The PDK used here is IHP SG13G2 with a modified .lib file: the timing, capacitance and power values were changed, while the .lef, .gds and wire RC files are unchanged. All results below are for the modified .lib, and differ from what the original PDK gives.

`config.mk`:
```
export PLATFORM = ihp-sg13g2
export DESIGN_NAME = uart_tx_fifo
export DESIGN_NICKNAME = d
export VERILOG_FILES = /design/src/rtl/uart_tx_fifo.sv
export SDC_FILE = /design/constraint.sdc
export NUM_CORES = 1
export LEC_CHECK = 0
export BUFFER_PORTS_ARGS = -buffer_cell sg13g2_buf_4
export CAP_MARGIN = 20
export CORE_ASPECT_RATIO = 1.75
export CORE_MARGIN = 22
export CORE_UTILIZATION = 43
export CTS_CLUSTER_DIAMETER = 150
export DETAILED_ROUTE_END_ITERATION = 16
export LIB_FILES = /design/modified/sg13g2_stdcell_typ_1p20V_25C.lib
export PLACE_DENSITY = 0.71
export SLEW_MARGIN = 10
export SYNTH_ARGS = -nofsm -noshare
export SYNTH_HDL_FRONTEND = slang
export SYNTH_SLANG_ARGS = --single-unit
export TNS_END_PERCENT = 30
```
`constraint.sdc`:
```
create_clock -name clk -period 1.1 [get_ports clk]
set_input_delay 0.22 -clock clk [delete_from_list [all_inputs] [get_ports clk]]
set_output_delay 0.22 -clock clk [all_outputs]
set_load 0.02 [all_outputs]
```
`src/rtl/uart_tx_fifo.sv`:
```
// UART transmitter with an integrated transmit FIFO, runtime parity and 1/2 stop bits.
// Optional line-break generation (break_req input, BREAK state) when UART_TX_BREAK_EN is defined.
module uart_tx_fifo #(
  parameter int DATA_W     = 8,
  parameter int FIFO_DEPTH = 8,
  parameter int BAUD_DIV   = 868
) (
  input  logic                          clk,
  input  logic                          rst,
  input  logic                          tx_en,
  input  logic                          parity_en,
  input  logic                          odd_parity,
  input  logic                          two_stop,
  input  logic [DATA_W-1:0]             in_data,
  input  logic                          in_valid,
`ifdef UART_TX_BREAK_EN
  input  logic                          break_req,
`endif
  output logic                          in_ready,
  output logic                          tx_out,
  output logic                          busy,
  output logic                          fifo_full,
  output logic                          fifo_empty,
  output logic [$clog2(FIFO_DEPTH):0]   fifo_count
);

  localparam int CNT_W = $clog2(BAUD_DIV);
  localparam int AW    = $clog2(FIFO_DEPTH);
  localparam int CW    = AW + 1;
  localparam int BW    = $clog2(DATA_W + 4);

`ifdef UART_TX_BREAK_EN
  typedef enum logic [2:0] {S_IDLE, S_START, S_DATA, S_PARITY, S_STOP, S_BREAK, S_BRK_END} state_t;
`else
  typedef enum logic [2:0] {S_IDLE, S_START, S_DATA, S_PARITY, S_STOP} state_t;
`endif

  state_t              r_state, w_state_nxt;
  logic [CNT_W-1:0]    r_baud, w_baud_nxt;
  logic [BW-1:0]       r_bit, w_bit_nxt;
  logic                r_tx, w_tx_nxt;
  logic                w_pop, w_push, w_shift, w_bit_end, w_can_start;
  logic [DATA_W-1:0]   r_mem [FIFO_DEPTH];
  logic [DATA_W-1:0]   r_shift, w_head;
  logic [AW-1:0]       r_wr, r_rd;
  logic [CW-1:0]       r_count, w_count_nxt;
  logic                r_full, r_empty;
  logic                r_par, r_par_en, r_two_stop;

  assign w_push      = in_valid && !r_full;
  assign w_head      = r_mem[r_rd];
  assign w_bit_end   = (r_baud == CNT_W'(BAUD_DIV - 1));
  assign w_can_start = tx_en && !r_empty;

  assign in_ready   = !r_full;
  assign tx_out     = r_tx;
  assign busy       = (r_state != S_IDLE);
  assign fifo_full  = r_full;
  assign fifo_empty = r_empty;
  assign fifo_count = r_count;

  always_comb begin
    unique case ({w_push, w_pop})
      2'b10:   w_count_nxt = r_count + CW'(1);
      2'b01:   w_count_nxt = r_count - CW'(1);
      default: w_count_nxt = r_count;
    endcase
  end

  // tx_nxt is the pin value for the cycle after the edge, so the pin is a pure flop
  always_comb begin
    w_state_nxt = r_state;
    w_baud_nxt  = w_bit_end ? '0 : r_baud + CNT_W'(1);
    w_bit_nxt   = r_bit;
    w_tx_nxt    = r_tx;
    w_pop       = 1'b0;
    w_shift     = 1'b0;
    case (r_state)
      S_IDLE: begin
        w_baud_nxt = '0;
        w_bit_nxt  = '0;
        w_tx_nxt   = 1'b1;
`ifdef UART_TX_BREAK_EN
        if (break_req) begin
          w_state_nxt = S_BREAK;
          w_tx_nxt    = 1'b0;
        end else
`endif
        if (w_can_start) begin
          w_pop       = 1'b1;
          w_state_nxt = S_START;
          w_tx_nxt    = 1'b0;
        end
      end
      S_START: begin
        if (w_bit_end) begin
          w_state_nxt = S_DATA;
          w_bit_nxt   = '0;
          w_tx_nxt    = r_shift[0];
        end
      end
      S_DATA: begin
        if (w_bit_end) begin
          if (r_bit == BW'(DATA_W - 1)) begin
            w_bit_nxt = '0;
            if (r_par_en) begin
              w_state_nxt = S_PARITY;
              w_tx_nxt    = r_par;
            end else begin
              w_state_nxt = S_STOP;
              w_tx_nxt    = 1'b1;
            end
          end else begin
            w_bit_nxt = r_bit + BW'(1);
            w_shift   = 1'b1;
            w_tx_nxt  = r_shift[1];
          end
        end
      end
      S_PARITY: begin
        if (w_bit_end) begin
          w_state_nxt = S_STOP;
          w_bit_nxt   = '0;
          w_tx_nxt    = 1'b1;
        end
      end
      S_STOP: begin
        if (w_bit_end) begin
          if (r_two_stop && r_bit == '0) begin
            w_bit_nxt = BW'(1);
          end else if (w_can_start) begin
            w_pop       = 1'b1;
            w_state_nxt = S_START;
            w_bit_nxt   = '0;
            w_tx_nxt    = 1'b0;
          end else begin
            w_state_nxt = S_IDLE;
            w_bit_nxt   = '0;
            w_tx_nxt    = 1'b1;
          end
        end
      end
`ifdef UART_TX_BREAK_EN
      // r_bit saturates once the minimum break length has elapsed
      S_BREAK: begin
        if (w_bit_end) begin
          if (r_bit != BW'(DATA_W + 2)) begin
            w_bit_nxt = r_bit + BW'(1);
          end else if (!break_req) begin
            w_state_nxt = S_BRK_END;
            w_tx_nxt    = 1'b1;
          end
        end
      end
      S_BRK_END: begin
        if (w_bit_end) begin
          w_state_nxt = S_IDLE;
          w_bit_nxt   = '0;
          w_tx_nxt    = 1'b1;
        end
      end
`endif
      default: begin
        w_state_nxt = S_IDLE;
        w_tx_nxt    = 1'b1;
      end
    endcase
  end

  always_ff @(posedge clk) begin
    if (rst) begin
      r_state    <= S_IDLE;
      r_baud     <= '0;
      r_bit      <= '0;
      r_tx       <= 1'b1;
      r_wr       <= '0;
      r_rd       <= '0;
      r_count    <= '0;
      r_full     <= 1'b0;
      r_empty    <= 1'b1;
      r_par_en   <= 1'b0;
      r_two_stop <= 1'b0;
    end else begin
      r_state <= w_state_nxt;
      r_baud  <= w_baud_nxt;
      r_bit   <= w_bit_nxt;
      r_tx    <= w_tx_nxt;
      r_count <= w_count_nxt;
      r_full  <= (w_count_nxt == CW'(FIFO_DEPTH));
      r_empty <= (w_count_nxt == '0);
      if (w_push) r_wr <= r_wr + AW'(1);
      if (w_pop) begin
        r_rd       <= r_rd + AW'(1);
        r_par_en   <= parity_en;
        r_two_stop <= two_stop;
      end
    end
  end

  // Datapath storage carries no reset; pointers and counters define validity
  always_ff @(posedge clk) begin
    if (w_push) r_mem[r_wr] <= in_data;
    if (w_pop) begin
      r_shift <= w_head;
      r_par   <= (^w_head) ^ odd_parity;
    end else if (w_shift) begin
      r_shift <= r_shift >> 1;
    end
  end

endmodule

```
`ihp-sg13g2_excerpts/config.mk`:
```
# Excerpt of ihp-sg13g2/config.mk
# The design's config.mk overrides what is set with ?=.
export DONT_USE_CELLS += \
sg13g2_lgcp_1 \
sg13g2_sighold \
sg13g2_slgcp_1 \
sg13g2_dfrbp_2
export IO_PLACER_V ?= Metal2
export IO_PLACER_H ?= Metal3
export CORE_MARGIN ?= 17.5
export PLACE_DENSITY ?= 0.65
export MIN_ROUTING_LAYER    ?= Metal2
export MAX_ROUTING_LAYER    ?= Metal5
```
`ihp-sg13g2_excerpts/tech.lef`:
```
# Excerpt of ihp-sg13g2/lef/sg13g2_tech.lef
LAYER Metal1
  TYPE ROUTING ;
  DIRECTION HORIZONTAL ;
  PITCH 0.42 ;
  WIDTH 0.16 ;
END Metal1
LAYER Metal2
  TYPE ROUTING ;
  DIRECTION VERTICAL ;
  PITCH 0.48 ;
  WIDTH 0.20 ;
END Metal2
LAYER Metal3
  TYPE ROUTING ;
  DIRECTION HORIZONTAL ;
  PITCH 0.42 ;
  WIDTH 0.20 ;
END Metal3
LAYER Metal4
  TYPE ROUTING ;
  DIRECTION VERTICAL ;
  PITCH 0.48 ;
  WIDTH 0.20 ;
END Metal4
LAYER Metal5
  TYPE ROUTING ;
  DIRECTION HORIZONTAL ;
  PITCH 0.42 ;
  WIDTH 0.20 ;
END Metal5
# Excerpt of ihp-sg13g2/lef/sg13g2_stdcell.lef
SITE CoreSite
  CLASS CORE ;
  SIZE 0.48 BY 3.78 ;
END CoreSite
```
`ihp-sg13g2_excerpts/setRC.tcl`:
```
# Excerpt of ihp-sg13g2/setRC.tcl
# Resistance in kohm and capacitance in pF, per um of wire. Final timing uses extracted values instead.
set_layer_rc -layer Metal2 -resistance 2.53519E-03 -capacitance 1.69121E-04
set_layer_rc -layer Metal3 -resistance 1.54329E-03 -capacitance 1.82832E-04
set_layer_rc -layer Metal4 -resistance 6.31424E-04 -capacitance 1.66454E-04
set_layer_rc -layer Metal5 -resistance 6.84051E-04 -capacitance 8.57431E-05
set_wire_rc -signal -resistance 2.07259E-03 -capacitance 1.73072E-04
set_wire_rc -clock -resistance 2.48603E-03 -capacitance 1.44812E-04
```
`ihp-sg13g2_excerpts/modified/cells.lib`:
```
/* modified .lib (not the original values) */
/* An excerpt, not the whole library; the values are the modified ones that the flow read. Cells:
   for some kinds of gate, the type with the most instances after synthesis of run 1. It also covers
   part of the worst setup path after synthesis of run 1. Delay tables are given for some arcs of
   that path, cut to the rows and columns near its slews and loads. Where several tables fit an
   arc's edges, the slowest sets its delay; tables that set no delay on this path are left out.
   Further tables are examples, with their first few index points only. Other cells, attributes and
   tables are omitted. */
/* /design/modified/sg13g2_stdcell_typ_1p20V_25C.lib (modified) */
library (sg13g2_stdcell_typ_1p20V_25C) {
  delay_model : table_lookup;
  capacitive_load_unit (1,pf);
  leakage_power_unit : "1pW";
  time_unit : "1ns";
  voltage_unit : "1V";
  nom_voltage : 1.2;
  power_lut_template (POWER_7x7ds1) {
    variable_1 : input_transition_time;
    variable_2 : total_output_net_capacitance;
  }
  lu_table_template (TIMING_DELAY_7x7ds1) {
    variable_1 : input_net_transition;
    variable_2 : total_output_net_capacitance;
  }
  power_lut_template (passive_POWER_7x1ds1) {
    variable_1 : input_transition_time;
  }
  cell (sg13g2_a21oi_1) {
    area : 9.072;
    cell_leakage_power : 87.0025;
    pin (Y) {
      direction : "output";
      function : "!((A1*A2)+B1)";
      timing () {
        related_pin : "A1";
        timing_sense : negative_unate;
        timing_type : combinational;
        cell_rise (TIMING_DELAY_7x7ds1) {
          index_1 ("0.0186, 0.0966");
          index_2 ("0.001, 0.0234, 0.039");
          values ( \
            "0.0384664, 0.146536, 0.220364", \
            "0.0595712, 0.173153, 0.247328" \
          );
        }
      }
    }
    pin (A1) {
      direction : "input";
      capacitance : 0.0020796;
    }
    pin (A2) {
      direction : "input";
      capacitance : 0.00210415;
    }
    pin (B1) {
      direction : "input";
      capacitance : 0.00198602;
    }
  }
  cell (sg13g2_and2_1) {
    area : 9.072;
    cell_leakage_power : 129.353;
    pin (X) {
      direction : "output";
      function : "(A*B)";
      timing () {
        related_pin : "A";
        timing_sense : positive_unate;
        timing_type : combinational;
        cell_rise (TIMING_DELAY_7x7ds1) {
          index_1 ("0.0186, 0.0966, 0.174");
          index_2 ("0.001, 0.0234");
          values ( \
            "0.0815459, 0.166151", \
            "0.121139, 0.206941", \
            "0.147122, 0.23394" \
          );
        }
      }
    }
    pin (A) {
      direction : "input";
      capacitance : 0.0021866;
    }
    pin (B) {
      direction : "input";
      capacitance : 0.00218106;
    }
  }
  cell (sg13g2_buf_1) {
    area : 7.2576;
    cell_leakage_power : 110.317;
    pin (X) {
      direction : "output";
      function : "A";
    }
    pin (A) {
      direction : "input";
      capacitance : 0.00205968;
    }
  }
  cell (sg13g2_buf_2) {
    area : 9.072;
    pin (X) {
      direction : "output";
      function : "A";
      timing () {
        related_pin : "A";
        timing_sense : positive_unate;
        timing_type : combinational;
        cell_rise (TIMING_DELAY_7x7ds1) {
          index_1 ("0.0186, 0.0966, 0.174");
          index_2 ("0.001, 0.0468");
          values ( \
            "0.0700854, 0.157753", \
            "0.116886, 0.205904", \
            "0.147166, 0.238036" \
          );
        }
      }
    }
    pin (A) {
      direction : "input";
      capacitance : 0.00238353;
    }
  }
  cell (sg13g2_dfrbpq_1) {
    area : 48.9888;
    cell_leakage_power : 500.306;
    pin (Q) {
      direction : "output";
      function : "IQ";
      timing () {
        related_pin : "CLK";
        timing_sense : non_unate;
        timing_type : rising_edge;
        cell_rise (TIMING_DELAY_7x7ds1) {
          index_1 ("0.0186, 0.0966");
          index_2 ("0.001, 0.0234, 0.039");
          values ( \
            "0.135991, 0.192754, 0.230439", \
            "0.168678, 0.225941, 0.263727" \
          );
        }
      }
    }
    pin (CLK) {
      direction : "input";
      capacitance : 0.00199417;
      internal_power () {
        rise_power (passive_POWER_7x1ds1) {
          index_1 ("0.0186, 0.0966");
          values ( \
            "0.0082851, 0.00799537" \
          );
        }
      }
    }
    pin (D) {
      direction : "input";
      capacitance : 0.00102213;
    }
    pin (RESET_B) {
      direction : "input";
      capacitance : 0.0036624;
    }
    ff (IQ,IQN) {
      clear : "RESET_B'";
      clocked_on : "CLK";
      next_state : "D";
    }
  }
  cell (sg13g2_inv_1) {
    area : 5.4432;
    cell_leakage_power : 63.0032;
    pin (Y) {
      direction : "output";
      function : "!(A)";
      timing () {
        related_pin : "A";
        timing_sense : negative_unate;
        timing_type : combinational;
        cell_rise (TIMING_DELAY_7x7ds1) {
          index_1 ("0.0186, 0.0966, 0.174");
          index_2 ("0.001, 0.0234");
          values ( \
            "0.0156292, 0.0645216", \
            "0.0302734, 0.096808", \
            "0.0375891, 0.122383" \
          );
        }
      }
    }
    pin (A) {
      direction : "input";
      capacitance : 0.00200722;
    }
  }
  cell (sg13g2_mux2_1) {
    area : 18.144;
    cell_leakage_power : 214.315;
    pin (X) {
      direction : "output";
      function : "(!S*A0)+(S*A1)";
      internal_power () {
        related_pin : "S";
        rise_power (POWER_7x7ds1) {
          index_1 ("0.0186, 0.0966, 0.174");
          index_2 ("0.001, 0.0234, 0.039");
          values ( \
            "0.00571837, 0.00595814, 0.00597547", \
            "0.00566082, 0.00588844, 0.00592523", \
            "0.00564116, 0.00582418, 0.00586299" \
          );
        }
      }
    }
    pin (A0) {
      direction : "input";
      capacitance : 0.00280836;
    }
    pin (A1) {
      direction : "input";
      capacitance : 0.00291346;
    }
    pin (S) {
      direction : "input";
      capacitance : 0.00510081;
    }
  }
  cell (sg13g2_mux4_1) {
    area : 38.1024;
    pin (X) {
      direction : "output";
      function : "(A0*(!S0*!S1))+(A1*(S0*!S1))+(A2*(!S0*S1))+(A3*(S0*S1))";
      timing () {
        related_pin : "S0";
        timing_sense : negative_unate;
        timing_type : combinational;
        when : "(A2 * !A3 * S1)";
        cell_fall (TIMING_DELAY_7x7ds1) {
          index_1 ("0.0186, 0.0966, 0.174");
          index_2 ("0.001, 0.0234");
          values ( \
            "0.185093, 0.26199", \
            "0.222707, 0.299469", \
            "0.246701, 0.32338" \
          );
        }
      }
    }
    pin (A0) {
      direction : "input";
      capacitance : 0.00281022;
    }
    pin (A1) {
      direction : "input";
      capacitance : 0.00278734;
    }
    pin (A2) {
      direction : "input";
      capacitance : 0.00280886;
    }
    pin (A3) {
      direction : "input";
      capacitance : 0.00287124;
    }
    pin (S0) {
      direction : "input";
      capacitance : 0.00833127;
    }
    pin (S1) {
      direction : "input";
      capacitance : 0.00506823;
    }
  }
  cell (sg13g2_nand2_1) {
    area : 7.2576;
    cell_leakage_power : 69.8712;
    pin (Y) {
      direction : "output";
      function : "!(A*B)";
      timing () {
        related_pin : "A";
        timing_sense : negative_unate;
        timing_type : combinational;
        cell_rise (TIMING_DELAY_7x7ds1) {
          index_1 ("0.0186, 0.0966");
          index_2 ("0.001, 0.0234");
          values ( \
            "0.0220365, 0.0842545", \
            "0.0423944, 0.125628" \
          );
        }
      }
    }
    pin (A) {
      direction : "input";
      capacitance : 0.00251076;
    }
    pin (B) {
      direction : "input";
      capacitance : 0.00259096;
    }
  }
  cell (sg13g2_nor2_1) {
    area : 7.2576;
    cell_leakage_power : 107.801;
    pin (Y) {
      direction : "output";
      function : "!(A+B)";
      timing () {
        related_pin : "A";
        timing_sense : negative_unate;
        timing_type : combinational;
        cell_rise (TIMING_DELAY_7x7ds1) {
          index_1 ("0.0186, 0.0966, 0.174");
          index_2 ("0.001, 0.0234");
          values ( \
            "0.0335583, 0.138334", \
            "0.0524885, 0.163232", \
            "0.0627744, 0.184957" \
          );
        }
      }
    }
    pin (A) {
      direction : "input";
      capacitance : 0.00285824;
    }
    pin (B) {
      direction : "input";
      capacitance : 0.00274392;
    }
  }
  cell (sg13g2_o21ai_1) {
    area : 9.072;
    cell_leakage_power : 92.4472;
    pin (Y) {
      direction : "output";
      function : "!((A1+A2)*B1)";
      timing () {
        related_pin : "A2";
        timing_sense : negative_unate;
        timing_type : combinational;
        cell_rise (TIMING_DELAY_7x7ds1) {
          index_1 ("0.0186, 0.0966");
          index_2 ("0.001, 0.0234");
          values ( \
            "0.0660867, 0.244491", \
            "0.0993241, 0.284751" \
          );
        }
      }
    }
    pin (A1) {
      direction : "input";
      capacitance : 0.00236009;
    }
    pin (A2) {
      direction : "input";
      capacitance : 0.00233842;
    }
    pin (B1) {
      direction : "input";
      capacitance : 0.00224674;
    }
  }
  cell (sg13g2_or4_1) {
    area : 14.5152;
    cell_leakage_power : 104.252;
    pin (X) {
      direction : "output";
      function : "(A+B+C+D)";
      timing () {
        related_pin : "A";
        timing_sense : positive_unate;
        timing_type : combinational;
        cell_rise (TIMING_DELAY_7x7ds1) {
          index_1 ("0.0186, 0.0966");
          index_2 ("0.001, 0.0234");
          values ( \
            "0.085113, 0.172861", \
            "0.139394, 0.226949" \
          );
        }
      }
    }
    pin (A) {
      direction : "input";
      capacitance : 0.00209616;
    }
    pin (B) {
      direction : "input";
      capacitance : 0.00202269;
    }
    pin (C) {
      direction : "input";
      capacitance : 0.00199616;
    }
    pin (D) {
      direction : "input";
      capacitance : 0.00192965;
    }
  }
  cell (sg13g2_tiehi) {
    area : 7.2576;
    cell_leakage_power : 45.8722;
    pin (L_HI) {
      direction : "output";
      function : "1";
    }
  }
  cell (sg13g2_xnor2_1) {
    area : 14.5152;
    cell_leakage_power : 157.761;
    pin (Y) {
      direction : "output";
      function : "!(A^B)";
      timing () {
        related_pin : "B";
        timing_sense : positive_unate;
        timing_type : combinational;
        when : "A";
        cell_fall (TIMING_DELAY_7x7ds1) {
          index_1 ("0.0186, 0.0966");
          index_2 ("0.001, 0.0234");
          values ( \
            "0.0561131, 0.127288", \
            "0.0810872, 0.154144" \
          );
        }
      }
      internal_power () {
        related_pin : "B";
        rise_power (POWER_7x7ds1) {
          index_1 ("0.0186, 0.0966, 0.174");
          index_2 ("0.001, 0.0234, 0.039");
          values ( \
            "0.00684101, 0.00681258, 0.00665737", \
            "0.00655102, 0.0066866, 0.00665366", \
            "0.00655582, 0.00669859, 0.0066513" \
          );
        }
      }
    }
    pin (A) {
      direction : "input";
      capacitance : 0.00399147;
    }
    pin (B) {
      direction : "input";
      capacitance : 0.0036127;
    }
  }
}
```
# results with the modified .lib
# Use of the excerpt's cells after synthesis of run 1
# synth_cells_by_type
lib_cell	n	area_um2
dfrbpq_1	108	5290.8
mux2_1	86	1560.4
nor2_1	33	239.5
nand2_1	23	166.9
xnor2_1	21	304.8
buf_1	21	152.4
mux4_1	16	609.6
a21oi_1	11	99.8
inv_1	10	54.4
buf_2	9	81.6
o21ai_1	9	81.6
and2_1	5	45.4
or4_1	2	29.0
tiehi	1	7.3
other types (24)	81	1061.3
all cells	436	9784.9

# Cell delays on the worst setup path before layout of run 1
# OpenSTA, ideal clock, no wires.
# synth_launch
path_kind	register -> register
launch_clk_at_ns	0.0000
# synth_arcs
lib_cell	pins	edges	input_slew_ns	load_pF	arc_delay_ns	out_arrival_ns
dfrbpq_1	CLK -> Q	rise -> rise	0.0000	0.0024	0.1318	0.1318
buf_2	A -> X	rise -> rise	0.0197	0.0278	0.1220	0.2538
buf_8	A -> X	rise -> rise	0.0839	0.0802	0.1486	0.4024
mux4_1	S0 -> X	rise -> fall	0.0684	0.0029	0.2155	0.6180
mux2_1	A1 -> X	fall -> fall	0.0363	0.0067	0.1172	0.7352
xnor2_1	A -> Y	fall -> fall	0.0437	0.0036	0.0732	0.8084
xnor2_1	B -> Y	fall -> fall	0.0344	0.0036	0.0695	0.8778
xnor2_1	B -> Y	fall -> fall	0.0344	0.0022	0.0650	0.9429
o21ai_1	A2 -> Y	fall -> rise	0.0290	0.0010	0.0706	1.0135
# synth_capture
arrival_time_ns	1.0135
t_required_ns	0.9888
setup_slack_ns	-0.0247

# results with the modified .lib
==> results of run 1 <==
[logic make-up (layout without fill, tap and decap cells)]
group	after synthesis	in the layout	share of synthesized area (%)
simple gates	112	112	10.2
flops	108	108	54.1
mux	106	106	23.0
buf+inv	52	142	5.53
xor+xnor	29	29	4.30
compound gates	28	28	2.87
other cells	1	108	0.0742
[power groups by stage]
| stage | Combinational [uW] | Clock, uW | Sequential (uW) |
|---|---|---|---|
| 5_1_grt | 1560 | 3070 | 5170 |
| 4_1_cts | 1380 | 2930 | 5110 |
| 3_3_place_gp | 1310 | 0 | 5120 |
| 6_report | 1390 | 2860 | 5100 |
| 3_5_place_dp | 1340 | 0 | 5160 |
| 2_1_floorplan | 1020 | 0 | 5040 |
[repair_timing]
action,in CTS,in global routing
endpoints found under the setup margin,31,58
pin swaps,6,5
cloned,0,0
endpoints found under the hold margin,0,2
resized for setup,22,13
hold buffers,0,2
setup buffers,5,2
[sequential cells by signal, summed over array words and instances, names as in the netlist, 3 cells and up, named ones only]
register	cells
fifo_count	4
r_shift	8
r_state	3
r_rd	3
r_mem	64
r_baud	10
r_wr	3
r_bit	4
[routing by layer]
layer | global-route usage (%) | part of all wire, %
Metal5 | 0 | 0
Metal2 | 16.4 | 61
Metal4 | 0.0475 | 2.0
Metal3 | 7.66 | 37
[cell usage in the layout, fill, tap and decap left out, drive strengths merged, types with 8 or more instances in the layout]
master,instances
xnor2,21
nor3,9
xor2,8
tiehi,108
inv,11
buf,129
nand2,25
dfrbpq,108
mux4,16
nor2,36
a21oi,12
mux2,90
o21ai,9
nand3,10
[final timing paths]
check	start	end	cells after the start
worst min-delay path	in_data[7]	r_mem[4][7]	2
worst max-delay path	r_baud[6]	r_rd[2]	8
worst min register to register	r_bit[3]	r_bit[3]	2
worst max register to register	r_baud[6]	r_rd[2]	8
[layout make-up]
| class | instances | area share, % |
|---|---|---|
| flip-flops and latches | 108 | 43.2 |
| clock buffers | 21 | 6.34 |
| repair buffers | 110 | 11.0 |
| tie cells | 108 | 6.38 |
| inverters | 11 | 0.517 |
| multi-input cells | 275 | 32.6 |
[worst max-delay path, delay by kind of cell, from the launching register on]
kind	cells	cell delay [ps]
AOI/OAI and AO/OA	1	180
xor gates and xnor gates	1	100
buffers and inverters	1	160
DFF	1	160
and+or+nand+nor	5	530
[stage by stage]
stage,cells,power [uW],setup WS (ps)
detailed placement,603,6500,-129
finish,633,9360,-119
global placement,603,6440,-103
floorplan,543,6060,-3.04
CTS,629,9420,-126
global route,633,9800,-187
==> results.json, run 1 <==
{
  "slew_viol_final": 0,
  "wl_metal4_um": 304,
  "cts_tree": "done",
  "hold_violations": 0,
  "grt_pass1_wl_um": 24500,
  "power.share.sequential_pct": 54.5,
  "clk_latency_ps": 370,
  "synth_area_leaders": "dfrbpq_1, mux2_1, mux4_1, xnor2_1, nor2_1",
  "max_cap_viol_count": 0,
  "maxSlewHeadroom_pct": 91.3,
  "clockPowerShare_pct": 30.5,
  "worst_slack_ps": -119,
  "dp_hpwl_um": 11600,
  "start_util_pct": 43.8,
  "violations": "max-fanout violations, negative setup slack",
  "grt.total_usage_pct": 5.78,
  "reg2reg_setup_slack_ps": -120,
  "arrival_ps": 1490,
  "ant_nets": 0,
  "tightestPinTransition_ps": 217,
  "design_area_sq_um": 12300,
  "taps": 0,
  "numClockSinks": 108,
  "drive_above_1_share_pct": 16.3,
  "worst_path_max_delay_cell": "a21oi_2",
  "die_y_um": 244,
  "cts_root_buffer": "buf_8",
  "setup_viol": 30,
  "drc": 0,
  "fp.dieW_um": 158,
  "route.layer.metal2.wl_um": 9390,
  "vias": 3545,
  "ios": 24,
  "drv_fanout": 1,
  "grt_max_degree": 17,
  "path_max_fanout": 7,
  "crit_path_end_kind": "flop",
  "max_freq_ghz": 0.820,
  "final.min_clock_period_ps": 1220,
  "critPathKind": "reg2reg",
  "switching_share_pct": 19.6,
  "whs_ps": 78.2,
  "synthesis.instances": 436,
  "synth.most_common_cell": "dfrbpq_1",
  "port-buffer-count": 23,
  "grt_pass1_vias": 3736,
  "leakage_uw": 0.597,
  "path_cells": "nand4_1 -> nor3_2 -> nand3b_1 -> a21oi_2 -> buf_8 -> nand3_1 -> xor2_1 -> nor2_2",
  "synth.distinct_cells": 38,
  "dpl-instance-area_sq_um": 11300,
  "yosysSeqAreaShare_pct": 54.1,
  "outcome": "complete, but fails checks",
  "cts_buffers": 17,
  "rows": 52,
  "placeableCoreArea_sq_um": 22400,
  "first_pass_iters": 4,
  "clockBufferDepth": 2,
  "p_int_uw": 7520,
  "fin_crit_sh_pct": 111,
  "synth_top_area_share_pct": 54.1,
  "seqCellArea_sq_um": 5300,
  "rsz0062_at_grt": "true",
  "via_per_inst": 5.60,
  "clkTransAtPathRegs_ps": 40,
  "routedWlPerCell_um": 24.3,
  "synth_largest_area_cell": "dfrbpq_1",
  "p_per_area_nw_per_um2": 762,
  "p_switching_uw": 1830,
  "yosysWarnings": 1,
  "ys_seq_elements": 108,
  "routed_wirelength_um": 15400,
  "multiInputGateArea_sq_um": 4000,
  "gp_congestion": 0.474,
  "clock_skew_ps": 10.1,
  "cts_max_level": 4,
  "peakVddDrop_v": 0.00812,
  "fillCellCount": 1157,
  "cp.required_ps": 1370,
  "n_antenna_cell": 0,
  "nNetsFinal": 646,
  "synthFlopType": "dfrbpq_1",
  "hold_class": "in2reg",
  "die_area_sq_um": 38500,
  "drt-initial-drc-count": 200,
  "critPathLaunchType": "flop",
  "fin_util_pct": 54.9,
  "finalSetupTns_ps": -2090,
  "syn_area_sq_um": 9790,
  "critPathMaxStageDelay_ps": 180,
  "synth_common_cells": "dfrbpq_1, mux2_1, nor2_1",
  "grt_overflow": 0,
  "detailroute.wirelength.metal3_um": 5690,
  "comb_power_share_pct": 14.9,
  "syn_area_per_cell_sq_um": 22.4,
  "antenna_found_initial": 0,
  "area_growth_syn_to_layout_pct": 25.5
}
Power figures use the tool's default switching activity.
==> inputs of run 2 (changes only) <==
- BUFFER_PORTS_ARGS: -buffer_cell sg13g2_buf_4 -> not set
- DONT_BUFFER_PORTS: not set -> 1
- PLACE_DENSITY: 0.71 -> 0.7
- TNS_END_PERCENT: 30 -> 20
# results with the modified .lib
==> results.json, run 2 (synthesis results as in run 1) <==
{
  "outcome": "complete, but fails checks",
  "violations": "negative hold slack, max-fanout violations, negative setup slack",
  "taps": 0,
  "crit_path_end_kind": "flop",
  "largest_reg_flops": 64,
  "drive_above_1_share_pct": 11.4,
  "routed_wirelength_um": 15700,
  "die_area_sq_um": 38500,
  "cts_max_level": 4,
  "wl_metal4_um": 124,
  "via_per_inst": 5.57,
  "design_area_sq_um": 12000,
  "nNetsFinal": 628,
  "tightestPinTransition_ps": 228,
  "gp_congestion": 0.470,
  "ios": 24,
  "leakage_uw": 0.600,
  "drv_fanout": 1,
  "stdcell_count": 615,
  "clk_latency_ps": 360,
  "grt_max_degree": 25,
  "cts_buffers": 17,
  "largest_registers": "r_mem x64, r_baud x10, r_shift x8",
  "critPathKind": "reg2reg",
  "die_y_um": 244,
  "final_cell_mix": "tiehi, dfrbpq_1, mux2_1",
  "dpl-instance-area_sq_um": 10900,
  "rows": 52,
  "first_pass_iters": 4,
  "area_growth_syn_to_layout_pct": 22.7,
  "worst_slack_ps": -128,
  "antenna_found_initial": 0,
  "max_cap_viol_count": 0,
  "placeableCoreArea_sq_um": 22400,
  "clkTransAtPathRegs_ps": 40,
  "rsz0062_at_grt": "true",
  "hold_class": "in2reg",
  "maxSlewHeadroom_pct": 90.9,
  "max_freq_ghz": 0.814,
  "slew_viol_final": 0,
  "ant_nets": 0,
  "cp.required_ps": 1360,
  "route.layer.metal2.wl_um": 9770,
  "regMostFlops": "r_mem",
  "critPathLaunchType": "flop",
  "setup_viol": 30,
  "routedWlPerCell_um": 25.5,
  "seqCellArea_sq_um": 5300,
  "grt.total_usage_pct": 5.89,
  "layout_commonest_cell": "tiehi",
  "multiInputGateArea_sq_um": 3990,
  "clock_skew_ps": 3.65,
  "path_max_fanout": 7,
  "fin_util_pct": 53.7,
  "dp.cells": 575,
  "arrival_ps": 1490,
  "cts_root_buffer": "buf_8",
  "p_per_area_nw_per_um2": 776,
  "numClockSinks": 108,
  "detailroute.wirelength.metal3_um": 5790,
  "fp.dieW_um": 158,
  "grt_pass1_wl_um": 24800,
  "drc": 0,
  "whs_ps": -102,
  "drt-initial-drc-count": 168,
  "fin_crit_sh_pct": 112,
  "vias": 3424,
  "dp_hpwl_um": 11300,
  "cts_tree": "done",
  "start_util_pct": 43.8,
  "port-buffer-count": 0,
  "peakVddDrop_v": 0.0147,
  "grt_overflow": 0,
  "clockBufferDepth": 2,
  "n_antenna_cell": 0,
  "grt_pass1_vias": 3613,
  "hold_violations": 23,
  "final.min_clock_period_ps": 1230,
  "fillCellCount": 1194
}
## run 2: changes by cell type in the layout (fill, tap and decap cells not counted)
cell / previous run / this run
buf_4: 22 / 1
dlygate4sd3_1: 2 / 10
buf_2: 11 / 5
nand2_1: 16 / 21
nand2_2: 9 / 4
buf_1: 60 / 62
and2_1: 4 / 5
and2_2: 1 / 0
buf_16: 18 / 17
nor2_1: 30 / 29
nor2_2: 6 / 7
## run 2: layout make-up
cell class              count  area share [%]
tie cells                 108            6.53
repair buffers             92            9.08
inverters                  11           0.529
flip-flops and latches    108            44.2
clock buffers              21            6.48
multi-input cells         275            33.2
## run 2: routing by layer
layer	up-vias	GRT usage, %	part of all wire, %
Metal4	0	0	0.79
Metal5	-	0	0
Metal2	1524	16.8	62
Metal3	38	7.75	37
Metal1	1862	-	-
## run 2: per-stage QoR
stage	hold slack (ps)	power (uW)	setup slack (ps)	TNS [ps]
2_1_floorplan	217	6060	-3.04	-3.04
3_3_place_gp	231	6340	-156	-1150
3_5_place_dp	242	6410	-183	-1990
4_1_cts	-115	9380	-133	-2210
6_report	-102	9320	-128	-2020
5_1_grt	-128	9760	-213	-4810
## run 2: worst paths after layout
path         startpoint          to  slack (ps)  depth (start not counted)
max           r_baud[5]   fifo_full        -130                          7
min                 rst    r_bit[1]        -100                          1
max reg2reg   r_baud[5]   fifo_full        -130                          7
min reg2reg  r_two_stop  r_two_stop         260                          2
## run 2: where the power goes
part | switching [uW] | total, uW | internal (uW)
combinational | 584 | 1340 | 752
clock | 949 | 2870 | 1920
sequential | 314 | 5110 | 4800
## run 2: timing repair
item | CTS | global route
endpoints found under the hold margin | 89 | 24
cloned | 0 | 0
setup buffers | 4 | 5
pin swaps | 8 | 5
hold buffers | 9 | 1
resized for setup | 16 | 11
endpoints found under the setup margin | 31 | 50
## run 2: worst max-delay path, stage by stage (launching register included)
cell,delay (ps)
dfrbpq_1,160
nand4_1,150
nor3_2,100
nand3b_1,130
a21oi_2,200
mux2_2,220
xor2_1,90
nor3_2,70
==> inputs of run 3 (changes only) <==
- RECOVER_POWER: not set -> 25
# results with the modified .lib
==> results.json, run 3 (synthesis results as in run 1) <==
{
  "dp_hpwl_um": 11300,
  "drt-initial-drc-count": 174,
  "leakage_uw": 0.600,
  "worst_slack_ps": -128,
  "grt_pass1_vias": 3613,
  "max_cap_viol_count": 0,
  "routed_wirelength_um": 15700,
  "placeableCoreArea_sq_um": 22400,
  "drc": 0,
  "port-buffer-count": 0,
  "grt_pass1_wl_um": 24800,
  "fin_util_pct": 53.6,
  "critPathLaunchType": "flop",
  "area_growth_syn_to_layout_pct": 22.5,
  "final_cell_mix": "tiehi, dfrbpq_1, mux2_1",
  "rsz0062_at_grt": "true",
  "drv_fanout": 1,
  "fp.dieW_um": 158,
  "whs_ps": -102,
  "drive_above_1_share_pct": 11.2,
  "nNetsFinal": 628,
  "n_antenna_cell": 0,
  "setup_viol": 31,
  "layout_commonest_cell": "tiehi",
  "taps": 0,
  "design_area_sq_um": 12000,
  "clock_skew_ps": 3.65,
  "vias": 3424,
  "grt.total_usage_pct": 5.89,
  "arrival_ps": 1490,
  "critPathKind": "reg2reg",
  "clkTransAtPathRegs_ps": 40,
  "rows": 52,
  "maxSlewHeadroom_pct": 90.9,
  "grt_overflow": 0,
  "start_util_pct": 43.8,
  "clk_latency_ps": 360,
  "hold_class": "in2reg",
  "cts_max_level": 4,
  "routedWlPerCell_um": 25.5,
  "crit_path_end_kind": "flop",
  "first_pass_iters": 4,
  "final.min_clock_period_ps": 1230,
  "fin_crit_sh_pct": 112,
  "tightestPinTransition_ps": 228,
  "cts_tree": "done",
  "regMostFlops": "r_mem",
  "startpoint": "r_baud[5]",
  "cts_root_buffer": "buf_8",
  "max_freq_ghz": 0.814,
  "slew_viol_final": 0,
  "hold_path_startpoint": "rst",
  "largest_registers": "r_mem x64, r_baud x10, r_shift x8",
  "reg2reg_from": "r_baud[5]",
  "outcome": "complete, but fails checks",
  "p_per_area_nw_per_um2": 777,
  "path_max_fanout": 7,
  "die_y_um": 244,
  "peakVddDrop_v": 0.0147,
  "gp_congestion": 0.470,
  "ios": 24,
  "dpl-instance-area_sq_um": 10900,
  "cp.required_ps": 1360,
  "grt_max_degree": 25,
  "numClockSinks": 108,
  "largest_reg_flops": 64,
  "antenna_found_initial": 0,
  "hold_violations": 23,
  "ant_nets": 0,
  "die_area_sq_um": 38500,
  "violations": "negative hold slack, max-fanout violations, negative setup slack",
  "via_per_inst": 5.57,
  "clockBufferDepth": 2,
  "cts_buffers": 17
}
[run 3: cell types whose count changed in the layout (fill, tap and decap cells not counted)]
cell | previous run | this run
nor2b_2 | 1 | 0
nor2b_1 | 4 | 5
buf_8 | 18 | 17
buf_2 | 5 | 6
[run 3: area by class of cell]
type                            count  area, sq um
Fill cell                        1196        10400
Sequential cell                   108         5300
Multi-Input combinational cell    275         3980
Timing Repair Buffer               92         1080
Tie cell                          108          784
Clock buffer                       21          778
Inverter                           11         63.5
[run 3: repair_timing]
item,CTS,global route
hold buffers,9,1
setup buffers,4,5
pin swaps,8,5
gates resized for setup,16,11
hold endpoints to repair,89,24
setup endpoints to repair,31,50
[run 3: worst paths after layout]
kind / end / slack (ps) / depth (start not counted)
setup / recovery: fifo_full / -130 / 7
setup reg to reg: fifo_full / -130 / 7
hold / removal: r_bit[1] / -100 / 1
hold reg to reg: r_two_stop / 260 / 2
[run 3: through the flow]
stage                     TNS (ps)  hold WS [ps]  setup WS [ps]  std cells  power, uW
after floorplan              -3.04           217          -3.04        543       6060
after global placement       -1150           231           -156        575       6340
after detailed placement     -1990           242           -183        575       6410
after CTS                    -2210          -115           -133        609       9380
after global routing         -5360          -128           -213        615       9760
final                        -2030          -102           -128        615       9320
[run 3: power by group]
part           total [uW]  internal (uW)  switching [uW]
clock                2870           1920             949
sequential           5110           4800             314
combinational        1340            751             584
total                9320           7470            1850
[run 3: per-layer routing]
layer	up-vias	wire, um	global-route usage, %
Metal4	0	124	0
Metal1	1862	-	-
Metal3	38	5790	7.75
Metal5	-	0	0
Metal2	1524	9770	16.8
[run 3: critical path, stage by stage, from the launching register on]
cell and delay, ps:
dfrbpq_1 160, nand4_1 150, nor3_2 100, nand3b_1 130, a21oi_2 200, mux2_2 220
xor2_1 90, nor3_2 70
